## src/rtl/bc_mac_pkg.sv

```systemverilog
// Shared types and constants for the bitblock result deserialiser.
package bc_mac_pkg;

  typedef enum logic {
    ST_IDLE,
    ST_COLLECT
  } bc_st_e;

  localparam int FIFO_DEPTH = 2;

endpackage

```

## src/rtl/bc_fifo2.sv

```systemverilog
// Two-entry output FIFO; a push is taken when full if a pop frees a slot on the same edge.
module bc_fifo2
  import bc_mac_pkg::*;
#(
  parameter int WIDTH = 8
) (
  input  logic             clk,
  input  logic             rstn,
  input  logic             push,
  input  logic [WIDTH-1:0] din,
  input  logic             pop,
  output logic [WIDTH-1:0] dout,
  output logic             full,
  output logic             empty
);

  logic [WIDTH-1:0] mem_q [FIFO_DEPTH];
  logic             wp_q;
  logic             rp_q;
  logic [1:0]       cnt_q;
  logic             do_push;
  logic             do_pop;

  assign empty   = (cnt_q == 2'd0);
  assign full    = (cnt_q == 2'd2);
  assign do_pop  = pop & ~empty;
  assign do_push = push & (~full | do_pop);
  assign dout    = mem_q[rp_q];

  always_ff @(posedge clk) begin
    if (!rstn) begin
      for (int i = 0; i < FIFO_DEPTH; i++) mem_q[i] <= '0;
      wp_q  <= 1'b0;
      rp_q  <= 1'b0;
      cnt_q <= 2'd0;
    end else begin
      if (do_push) begin
        mem_q[wp_q] <= din;
        wp_q        <= ~wp_q;
      end
      if (do_pop) rp_q <= ~rp_q;
      cnt_q <= cnt_q + {1'b0, do_push} - {1'b0, do_pop};
    end
  end

endmodule

```

## src/rtl/bc_result_deser.sv

```systemverilog
// Serial LSB-first result word assembler with 2-entry output FIFO.
// Define BC_DESER_DROPCNT_EN to add the saturating drop_cnt output.
module bc_result_deser
  import bc_mac_pkg::*;
#(
  parameter int WIDTH = 8,
  parameter int CW    = $clog2(WIDTH)
) (
  input  logic             clk,
  input  logic             rstn,
  input  logic             bit_in,
  input  logic             bit_vld,
  input  logic             sof,
  output logic [WIDTH-1:0] out_data,
  output logic             out_valid,
  input  logic             out_ready,
  output logic             ovf,
  output logic             frame_err
`ifdef BC_DESER_DROPCNT_EN
  ,
  output logic [7:0]       drop_cnt
`endif
);

  bc_st_e           state_q, state_d;
  logic [CW-1:0]    cnt_q, cnt_d;
  logic [WIDTH-1:0] shift_q, shift_d;
  logic             ovf_q, ovf_d;
  logic             ferr_q, ferr_d;
  logic             push;
  logic             full;
  logic             empty;
  logic             drop;

  always_comb begin
    state_d = state_q;
    cnt_d   = cnt_q;
    shift_d = shift_q;
    ferr_d  = ferr_q;
    push    = 1'b0;
    unique case (state_q)
      ST_IDLE: begin
        if (bit_vld && sof) begin
          shift_d    = '0;
          shift_d[0] = bit_in;
          cnt_d      = CW'(1);
          state_d    = ST_COLLECT;
        end
      end
      ST_COLLECT: begin
        if (bit_vld && sof) begin
          // Mid-word sof: abandon partial word, restart at bit 0
          ferr_d     = 1'b1;
          shift_d    = '0;
          shift_d[0] = bit_in;
          cnt_d      = CW'(1);
        end else if (bit_vld) begin
          shift_d[cnt_q] = bit_in;
          if (cnt_q == CW'(WIDTH - 1)) begin
            push    = 1'b1;
            cnt_d   = '0;
            state_d = ST_IDLE;
          end else begin
            cnt_d = cnt_q + CW'(1);
          end
        end
      end
      default: state_d = ST_IDLE;
    endcase
  end

  // A full FIFO only drops when the consumer is not also popping
  assign drop  = push & full & ~out_ready;
  assign ovf_d = ovf_q | drop;

  always_ff @(posedge clk) begin
    if (!rstn) begin
      state_q <= ST_IDLE;
      cnt_q   <= '0;
      shift_q <= '0;
      ovf_q   <= 1'b0;
      ferr_q  <= 1'b0;
    end else begin
      state_q <= state_d;
      cnt_q   <= cnt_d;
      shift_q <= shift_d;
      ovf_q   <= ovf_d;
      ferr_q  <= ferr_d;
    end
  end

  bc_fifo2 #(
    .WIDTH(WIDTH)
  ) u_fifo (
    .clk  (clk),
    .rstn (rstn),
    .push (push),
    .din  (shift_d),
    .pop  (out_ready),
    .dout (out_data),
    .full (full),
    .empty(empty)
  );

  assign out_valid = ~empty;
  assign ovf       = ovf_q;
  assign frame_err = ferr_q;

`ifdef BC_DESER_DROPCNT_EN
  logic [7:0] drop_q;

  always_ff @(posedge clk) begin
    if (!rstn) begin
      drop_q <= 8'd0;
    end else if (drop && drop_q != 8'hFF) begin
      drop_q <= drop_q + 8'd1;
    end
  end

  assign drop_cnt = drop_q;
`endif

endmodule

```

## config.mk

```make
export PLATFORM = ihp-sg13g2
export DESIGN_NAME = bc_result_deser
export DESIGN_NICKNAME = d
export VERILOG_FILES = /design/src/rtl/bc_mac_pkg.sv /design/src/rtl/bc_fifo2.sv /design/src/rtl/bc_result_deser.sv
export SDC_FILE = /design/constraint.sdc
export NUM_CORES = 1
export LEC_CHECK = 0
export BUFFER_PORTS_ARGS = -buffer_cell sg13g2_buf_2
export CAP_MARGIN = 25
export CORE_MARGIN = 30
export CORE_UTILIZATION = 51
export CTS_BUF_LIST = sg13g2_buf_4 sg13g2_buf_8
export DETAILED_ROUTE_END_ITERATION = 10
export MAX_ROUTING_LAYER = Metal4
export PLACE_DENSITY = 0.78
export SYNTH_ARGS = -nofsm -noshare
export SYNTH_HDL_FRONTEND = slang
export SYNTH_SLANG_ARGS = --single-unit
```

## constraint.sdc

```tcl
create_clock -name clk -period 1.2 [get_ports clk]
set_input_delay 0.18 -clock clk [delete_from_list [all_inputs] [get_ports clk]]
set_output_delay 0.18 -clock clk [all_outputs]
set_load 0.05 [all_outputs]
```

==> results.yml, run 1 <==
worst_setup_path:
  crit_buf_inv: 1
  cp_data_arrival_time_ns: 1.22
  crit_required_ns: 1.30
  r2r_start: "state_q$_SDFF_PN0_"
  crit_family: "simple AND/OR/NAND/NOR gates"
  cp-startpoint: "state_q$_SDFF_PN0_"
  reg2reg_slack_ns: 0.08
  endpoint_kind: "register"
  startpoint_type: "register"
  cpPeakStageDelay_ns: 0.23
  slowest_stage: "dfrbpq_1"
  reg2regPathDepth: 6
  setup.worst_path.class: "register to register"
  rr_endpoint: "u_fifo.mem_q[1][3]$_SDFFCE_PN0P_"
  crit_fanout: 8
  critPathMostFrequentCell: "o21ai_1"
  path_cells: "nand3_1 > buf_2 > or2_2 > o21ai_1 > nor2b_1 > o21ai_1"
placed_design:
  dpl_cell_area_um2: 3420
  post-place-ws_ns: 0.0222
  hpwl_um: 3630
  io_buffers: 16
  place_inst: 225
  place_congestion: 0.591
global_routing:
  grt_pass1_wl_um: 7830
  antenna_found_initial: 0
  grt_remaining_overflow: 0
  grt_pass1_vias: 1362
  globalRouteTotalUtil_pct: 5.02
  grt_start_max_net_pins: 9
synthesis:
  synth.distinct_cells: 30
  yosysWarnings: 1
  ys_seq_area_share_pct: 56.0
  synth_seq_cells: 35
  avgSynthCellArea_um2: 18.0
  synthCells: 170
  synth_area_um2: 3060
timing:
  hold_slack_ns: 0.158
  period_needed_ns: 1.12
  drv_fanout: 0
  tightest_slew_ns: 0.276
  clock-skew-final_ns: 0.00474
  rsz0062_at_grt: "no"
  finalWorstSetupSlack_ns: 0.0783
  final_hold_viol_count: 0
  setup_viol: 0
  max_clock_freq_ghz: 0.892
  finalCritPeriodShare_pct: 93.5
  drv_slew: 0
  tns_ns: 0
  slew_headroom_pct: 89.0
clock_tree:
  clkTransAtPathRegs_ns: 0.04
  cts-hold-fix-buffers: 0
  cts-htree-levels: 3
  clk_path_buf_depth: 2
  cts-buffers-inserted: 9
  clk_latency_ns: 0.22
  clock-root-buffer: "buf_4"
  tritoncts: "done"
  cts.sinks: 35
detailed_routing:
  drt_iter0_markers: 64
  routed_wirelength_um: 4730
  drt-pass1-iter-count: 4
  vias: 1262
  drc: 0
  vias_per_cell: 5.26
  wl_per_cell_um: 19.7
  ant_nets: 0
power:
  fin_total_pwr_mw: 2.22
  p_per_area_nw_per_um2: 614
  ir_drop_uv: 2700
  leakagePower_nw: 151
floorplanning:
  initial_utilization_pct: 52.8
  tapCellCount: 0
  die_y_um: 138
  std_cell_rows: 20
  fp.coreArea_um2: 5810
  io-pin-count: 17
  die_w_um: 138
  dieArea_um2: 18900
hold_path:
  hold_path_class: "primary input to register"
  hp-start: "rstn"
  hold_end: "cnt_q[0]$_SDFFE_PN0P_"
  hold_depth: 3
flow_run:
  maxCapViolCount: 0
final_layout:
  final_layout_size_suffix_gt1_share_pct: 15.0
  fill_cells: 312
  seqCellArea_um2: 1710
  fin_cells: 240
  final_area_um2: 3620
  finalNetCount: 243
  area_growth_pct: 18.1
  multi_input_area_um2: 1170
  diodes: 0
  postLayoutCoreUtil_pct: 62.3
run_status:
  status: "finished, final reports clean"
flip-flops by register name, indices dropped and copies added, names as in the netlist, named ones only:
name	cells
u_fifo.cnt_q	2
u_fifo.rp_q	1
ovf	1
u_fifo.mem_q	16
u_fifo.wp_q	1
shift_q	8
state_q	1
frame_err	1
cnt_q	3
cells in the mapped netlist:
library cell | instances | area (um^2)
dfrbpq_1 | 35 | 1710
o21ai_1 | 24 | 218
nor2_1 | 16 | 116
nand2_1 | 14 | 102
a21oi_1 | 10 | 90.7
inv_1 | 9 | 49.0
mux2_1 | 9 | 163
nand3_1 | 9 | 81.6
nor2b_1 | 9 | 81.6
nor3_1 | 6 | 54.4
buf_4 | 3 | 43.5
nor4_1 | 3 | 32.7
xnor2_1 | 3 | 43.5
and2_1 | 2 | 18.1
nand3b_1 | 2 | 25.4
xor2_1 | 2 | 29.0
a21oi_2 | 1 | 14.5
a221oi_1 | 1 | 14.5
and3_1 | 1 | 12.7
buf_1 | 1 | 7.26
buf_16 | 1 | 45.4
buf_2 | 1 | 9.07
buf_8 | 1 | 23.6
nand2_2 | 1 | 10.9
nand2b_1 | 1 | 9.07
nand4_1 | 1 | 10.9
nor3_2 | 1 | 16.3
or2_1 | 1 | 9.07
or2_2 | 1 | 10.9
tiehi | 1 | 7.26
power by group:
part / total (mW) / internal [mW] / switching (mW)
clock: 0.564 / 0.287 / 0.277
combinational: 0.0675 / 0.0189 / 0.0485
sequential: 1.59 / 1.58 / 0.00345
total: 2.22 / 1.89 / 0.329
cell type report:
class,count,share of cell area [%]
Sequential cell,35,47.4
Multi-Input combinational cell,118,32.4
Timing Repair Buffer,29,7.42
Tie cell,35,7.02
Clock buffer,9,3.61
Inverter,9,1.35
Clock inverter,5,0.752
worst max-delay path by stage:
stage,endpoint,slack (ns),cells after the start
after global placement,u_fifo.mem_q[1][3]$_SDFFCE_PN0P_,0.07,7
final,u_fifo.mem_q[1][3]$_SDFFCE_PN0P_,0.08,6
after floorplan,u_fifo.mem_q[1][6]$_SDFFCE_PN0P_,0.08,7
after detailed placement,u_fifo.mem_q[1][3]$_SDFFCE_PN0P_,0.02,7
after CTS,u_fifo.mem_q[1][3]$_SDFFCE_PN0P_,0.05,6
after global routing,u_fifo.mem_q[1][2]$_SDFFCE_PN0P_,0.003,7
tightest hold or removal path: stages:
cell and delay (ns):
buf_2 0.09, o21ai_1 0.05, a21oi_1 0.03
routing by layer:
metal / wire length (um) / vias up / global-route usage (%)
Metal1: - / 713 / -
Metal2: 2570 / 527 / 9.41
Metal3: 2070 / 22 / 5.51
Metal5: 0 / - / -
Metal4: 87 / 0 / 0
kinds of logic (layout without fill, tap and decap cells):
family                    Yosys count  after routing  share of synthesized area (%)
AOI/OAI and AO/OA                  36             36                           11.0
xor gates and xnor gates            5              5                           2.37
buffers and inverters              16             52                           5.80
DFF                                35             35                           56.0
muxes                               9              9                           5.33
other                               1             35                          0.237
and+or+nand+nor                    68             68                           19.3
cells in the final DEF (no fill, tap or decap), drive strengths merged, types with 2 or more instances in the layout:
| cell type | instances |
|---|---|
| buf | 38 |
| dfrbpq | 35 |
| tiehi | 35 |
| o21ai | 24 |
| nor2 | 16 |
| nand2 | 15 |
| inv | 14 |
| a21oi | 11 |
| mux2 | 9 |
| nand3 | 9 |
| nor2b | 9 |
| nor3 | 7 |
| nor4 | 3 |
| xnor2 | 3 |
| xor2 | 2 |
| and2 | 2 |
| nand3b | 2 |
| or2 | 2 |
repair_timing:
action                     4_1_cts  5_1_grt
setup endpoints to repair        0       11
gates resized for setup          0        4
setup buffers                    0        1
hold endpoints to repair         0        0
Power figures use the tool's default switching activity.
==> run 2: changes to the inputs <==
Settings changed: BUFFER_PORTS_ARGS -buffer_cell sg13g2_buf_2 to unset, CORE_ASPECT_RATIO set to 0.75, DONT_BUFFER_PORTS set to 1, PLACE_DENSITY 0.78 to 0.75.
==> results.yml, run 2 (same netlist as run 1, synthesis figures left out) <==
placed_design:
  post-place-ws_ns: 0.0614
  hpwl_um: 4040
  place_congestion: 0.583
  place_inst: 211
  io_buffers: 0
detailed_routing:
  drt-pass1-iter-count: 4
  drt_iter0_markers: 93
  vias: 1246
  routed_wirelength_um: 5080
  drc: 0
  ant_nets: 0
  wl_per_cell_um: 22.3
  vias_per_cell: 5.46
clock_tree:
  clk_latency_ns: 0.22
  cts-buffers-inserted: 9
  tritoncts: "done"
  clkTransAtPathRegs_ns: 0.04
  cts-hold-fix-buffers: 0
  cts-htree-levels: 3
  clk_path_buf_depth: 2
  clock-root-buffer: "buf_4"
  cts.sinks: 35
worst_setup_path:
  crit_fanout: 8
  crit_required_ns: 1.28
  reg2regPathDepth: 6
  setup.worst_path.class: "register to register"
  cp_data_arrival_time_ns: 1.19
  endpoint_kind: "register"
  startpoint_type: "register"
floorplanning:
  fp.coreArea_um2: 5710
  die_w_um: 150
  std_cell_rows: 17
  dieArea_um2: 19000
  io-pin-count: 17
  initial_utilization_pct: 53.7
  tapCellCount: 0
  die_y_um: 127
timing:
  tightest_slew_ns: 0.245
  finalWorstSetupSlack_ns: 0.0910
  hold_slack_ns: 0.0493
  slew_headroom_pct: 90.2
  drv_fanout: 0
  period_needed_ns: 1.11
  setup_viol: 0
  clock-skew-final_ns: 0.00272
  finalCritPeriodShare_pct: 92.4
  max_clock_freq_ghz: 0.902
  final_hold_viol_count: 0
  drv_slew: 0
final_layout:
  diodes: 0
  final_cell_mix: "dfrbpq_1 (35), tiehi (35), o21ai_1 (24)"
  fill_cells: 318
  regMostFlops: "u_fifo.mem_q"
  postLayoutCoreUtil_pct: 61.1
  largest_register_ffs: 16
  area_growth_pct: 13.8
  final_layout_size_suffix_gt1_share_pct: 9.21
  fin_cells: 228
  reg_top3: "u_fifo.mem_q: 16 flops, shift_q: 8 flops, cnt_q: 3 flops"
  finalNetCount: 231
power:
  fin_total_pwr_mw: 2.20
  leakagePower_nw: 148
  ir_drop_uv: 6520
  p_per_area_nw_per_um2: 631
run_status:
  status: "finished, final reports clean"
flow_run:
  maxCapViolCount: 0
global_routing:
  grt_pass1_wl_um: 8190
  antenna_found_initial: 0
  grt_start_max_net_pins: 14
  globalRouteTotalUtil_pct: 5.41
  grt_pass1_vias: 1355
  grt_remaining_overflow: 0
hold_path:
  hold_path_class: "primary input to register"
  hold_depth: 2
[run 2: cell count changes in the layout (fill, tap and decap cells not counted)]
cell,delta
and2_1,-1
buf_4,-1
a21oi_2,+1
buf_2,-15
buf_1,+5
and2_2,+1
buf_8,-1
a21oi_1,-1
[run 2: stage by stage]
stage	setup TNS, ns	area [um^2]
CTS	0	3440
finish	0	3490
global route	-0.0592	3490
global placement	0	3290
detailed placement	0	3290
floorplan	0	3310
[run 2: final timing paths]
path / start / slack, ns / endpoint
setup / recovery: state_q$_SDFF_PN0_ / 0.09 / u_fifo.mem_q[1][4]$_SDFFCE_PN0P_
hold / removal: rstn / 0.05 / cnt_q[0]$_SDFFE_PN0P_
setup reg to reg: state_q$_SDFF_PN0_ / 0.09 / u_fifo.mem_q[1][4]$_SDFFCE_PN0P_
hold reg to reg: u_fifo.mem_q[0][3]$_SDFFCE_PN0P_ / 0.29 / u_fifo.mem_q[0][3]$_SDFFCE_PN0P_
[run 2: power breakdown]
part / internal [mW] / total (mW) / switching, mW
registers: 1.58 / 1.59 / 0.00415
logic: 0.0113 / 0.0492 / 0.0378
clock network: 0.287 / 0.561 / 0.274
[run 2: metal layers]
metal   GRT usage (%)  up-vias  wire [um]  share of wire [%]
Metal2           9.50      554       2840                 56
Metal3           6.46        7       2210                 44
Metal1              -      685          -                  -
Metal4              0        0         29               0.57
Metal5              -        -          0                  0
[run 2: area by class of cell]
cell class | instances | area, um^2 | share of cell area, %
multi-input combinational | 118 | 1180 | 33.9
clock inverter | 5 | 27.2 | 0.780
clock buffer | 9 | 131 | 3.75
timing repair buffer | 17 | 131 | 3.75
inverter | 9 | 49.0 | 1.40
sequential | 35 | 1710 | 49.2
tie | 35 | 254 | 7.28
[run 2: timing repair]
action,4_1_cts,5_1_grt
endpoints found under the setup margin,0,14
setup buffers,0,3
gates resized for setup,0,6
[run 2: critical path, stage by stage (launching register included)]
cell      delay, ns
dfrbpq_1       0.19
nand3_1        0.12
nor3_2         0.19
nand4_1        0.13
buf_2          0.12
buf_2          0.11
o21ai_1        0.12
==> run 3: changes to the inputs <==
Settings changed: ABC_AREA set to 1, MAX_ROUTING_LAYER Metal4 to unset.
==> results.yml, run 3 <==
run_status:
  status: "finished, final reports clean"
worst_setup_path:
  setup.worst_path.class: "register to register"
  cp_data_arrival_time_ns: 1.21
  rr_endpoint: "u_fifo.mem_q[1][6]$_SDFFCE_PN0P_"
  crit_fanout: 6
  crit_required_ns: 1.31
  reg2reg_slack_ns: 0.10
  endpoint_kind: "register"
  critPathCapture: "u_fifo.mem_q[1][6]$_SDFFCE_PN0P_"
  cp-startpoint: "cnt_q[2]$_SDFFE_PN0P_"
  r2r_start: "cnt_q[2]$_SDFFE_PN0P_"
  reg2regPathDepth: 8
  startpoint_type: "register"
timing:
  max_clock_freq_ghz: 0.910
  rsz0062_at_grt: "no"
  final_hold_viol_count: 0
  tightest_slew_ns: 0.240
  tns_ns: 0
  finalCritPeriodShare_pct: 91.6
  drv_fanout: 0
  drv_slew: 0
  period_needed_ns: 1.10
  clock-skew-final_ns: 0.00336
  setup_viol: 0
  finalWorstSetupSlack_ns: 0.101
  slew_headroom_pct: 90.4
global_routing:
  grt_pass1_wl_um: 9250
  globalRouteTotalUtil_pct: 4.11
  grt_start_max_net_pins: 22
  grt_pass1_vias: 1562
  antenna_found_initial: 0
  grt_remaining_overflow: 0
placed_design:
  dpl_cell_area_um2: 3640
  hpwl_um: 4470
  place_congestion: 0.478
  io_buffers: 0
  post-place-ws_ns: 0.0702
floorplanning:
  initial_utilization_pct: 52.8
  io-pin-count: 17
  fp.coreArea_um2: 6300
  dieArea_um2: 19900
  die_y_um: 130
  std_cell_rows: 18
  tapCellCount: 0
  die_w_um: 153
detailed_routing:
  metal2Wirelength_um: 3040
  drc: 0
  routed.top_layer: "Metal4"
  wl_metal3_um: 2630
  wl_per_cell_um: 19.9
  vias_per_cell: 5.21
  drt-pass1-iter-count: 4
  ant_nets: 0
  dr_wl_metal4_um: 70
  routed_wirelength_um: 5740
  vias: 1507
  drt_iter0_markers: 87
synthesis:
  ys_seq_area_share_pct: 51.5
  yosysWarnings: 1
  yosysTopAreaCell: "dfrbpq_1"
  synth_seq_cells: 35
  synthCells: 226
  synth.distinct_cells: 22
  avgSynthCellArea_um2: 14.7
  synth_area_um2: 3330
  synth_top_area_share_pct: 51.5
  netlist_top_cells_area: "dfrbpq_1 (52%), nand2_1 (15%), nand3_1 (7.9%)"
  synth_most_common_cell: "nand2_1"
  ys.flop_type: "dfrbpq_1"
  synth_common_cells: "nand2_1 (69), dfrbpq_1 (35), nand3_1 (29), inv_1 (20), a21oi_1 (16)"
clock_tree:
  clk_latency_ns: 0.22
  clk_path_buf_depth: 2
  cts-buffers-inserted: 9
  cts-hold-fix-buffers: 0
  cts.sinks: 35
  tritoncts: "done"
  clock-root-buffer: "buf_4"
  clkTransAtPathRegs_ns: 0.04
  cts-htree-levels: 3
final_layout:
  largest_register_ffs: 16
  final_common_cell: "nand2_1"
  finalNetCount: 292
  postLayoutCoreUtil_pct: 61.1
  fill_cells: 349
  area_growth_pct: 15.8
  reg_top3: "u_fifo.mem_q: 16 flops, shift_q: 8 flops, cnt_q: 3 flops"
  final_cell_mix: "nand2_1 (69), tiehi (35), dfrbpq_1 (34)"
  regMostFlops: "u_fifo.mem_q"
  final_area_um2: 3850
  diodes: 0
  final_layout_size_suffix_gt1_share_pct: 7.27
hold_path:
  hp-start: "rstn"
  hold_path_class: "primary input to register"
power:
  leakagePower_nw: 162
  swShare_pct: 15.1
  p_seq_share_pct: 71.5
  p_sw_uw: 338
  p_per_area_nw_per_um2: 579
  pwr-share-clk_pct: 25.3
  fin_total_pwr_mw: 2.23
  ir_drop_uv: 4770
  p_comb_share_pct: 3.2
  intPower_mw: 1.89
flow_run:
  maxCapViolCount: 0
[run 3: cell types whose count changed in the layout (fill, tap and decap cells not counted), sizes merged, moves of 6 or more]
cell and delta:
nand2 +57, nand3 +20, o21ai -18, inv +12
nor2b -8, a21oi +6
[run 3: worst min path at each step]
| stage | slack [ns] | depth (start not counted) | end |
|---|---|---|---|
| after floorplan | 0.27 | 2 | u_fifo.mem_q[1][0]$_SDFFCE_PN0P_ |
| after global placement | 0.28 | 2 | u_fifo.cnt_q[1]$_SDFF_PN0_ |
| after detailed placement | 0.29 | 2 | u_fifo.cnt_q[1]$_SDFF_PN0_ |
| after CTS | 0.03 | 2 | u_fifo.cnt_q[1]$_SDFF_PN0_ |
| after global routing | 0.03 | 2 | u_fifo.cnt_q[1]$_SDFF_PN0_ |
| final | 0.04 | 2 | u_fifo.cnt_q[1]$_SDFF_PN0_ |
[run 3: critical path: stages (launching register included)]
cell and delay (ns):
dfrbpq_1 0.24, nand2_2 0.11, nor2_2 0.10, nand2_1 0.10, nor2_2 0.11, nand2b_2 0.10, buf_1 0.11, nand3_1 0.05
nand2_1 0.05
[run 3: repair_timing]
action                                  4_1_cts  5_1_grt
resized for setup                             0        1
setup buffers                                 0        6
endpoints found under the setup margin        0       14
[run 3: cell type report]
type | instances | area (um^2) | area share (%)
Tie cell | 35 | 254 | 6.59
Clock inverter | 5 | 27.2 | 0.707
Inverter | 21 | 116 | 3.01
Sequential cell | 35 | 1720 | 44.6
Multi-Input combinational cell | 165 | 1460 | 37.9
Clock buffer | 9 | 131 | 3.39
Timing Repair Buffer | 19 | 147 | 3.82
[run 3: cells by family (layout without fill, tap and decap cells)]
logic type,Yosys count,after routing,share of synthesized area (%)
xor gates and xnor gates,2,2,0.872
buffers and inverters,25,54,4.36
muxes,8,8,4.36
DFF,35,35,51.5
and+or+nand+nor,132,132,32.2
AOI/OAI and AO/OA,23,23,6.43
other,1,35,0.218
[run 3: power by group through the flow]
stage | sequential, mW | combinational (mW) | clock [mW]
global route | 1.59 | 0.0822 | 0.636
global placement | 1.61 | 0.0680 | 0
CTS | 1.59 | 0.0688 | 0.588
floorplan | 1.61 | 0.0524 | 0
finish | 1.59 | 0.0717 | 0.564
detailed placement | 1.61 | 0.0685 | 0
[run 3: routing by layer]
metal,track usage (%),vias to the layer above
Metal2,9.51,636
Metal3,7.14,20
Metal5,0,-
Metal4,0,0
Metal1,-,851
[run 3: stage by stage]
step | hold slack (ns) | std cells
floorplan | 0.270 | 260
global placement | 0.285 | 269
detailed placement | 0.285 | 269
CTS | 0.0342 | 283
global route | 0.0347 | 289
finish | 0.0407 | 289
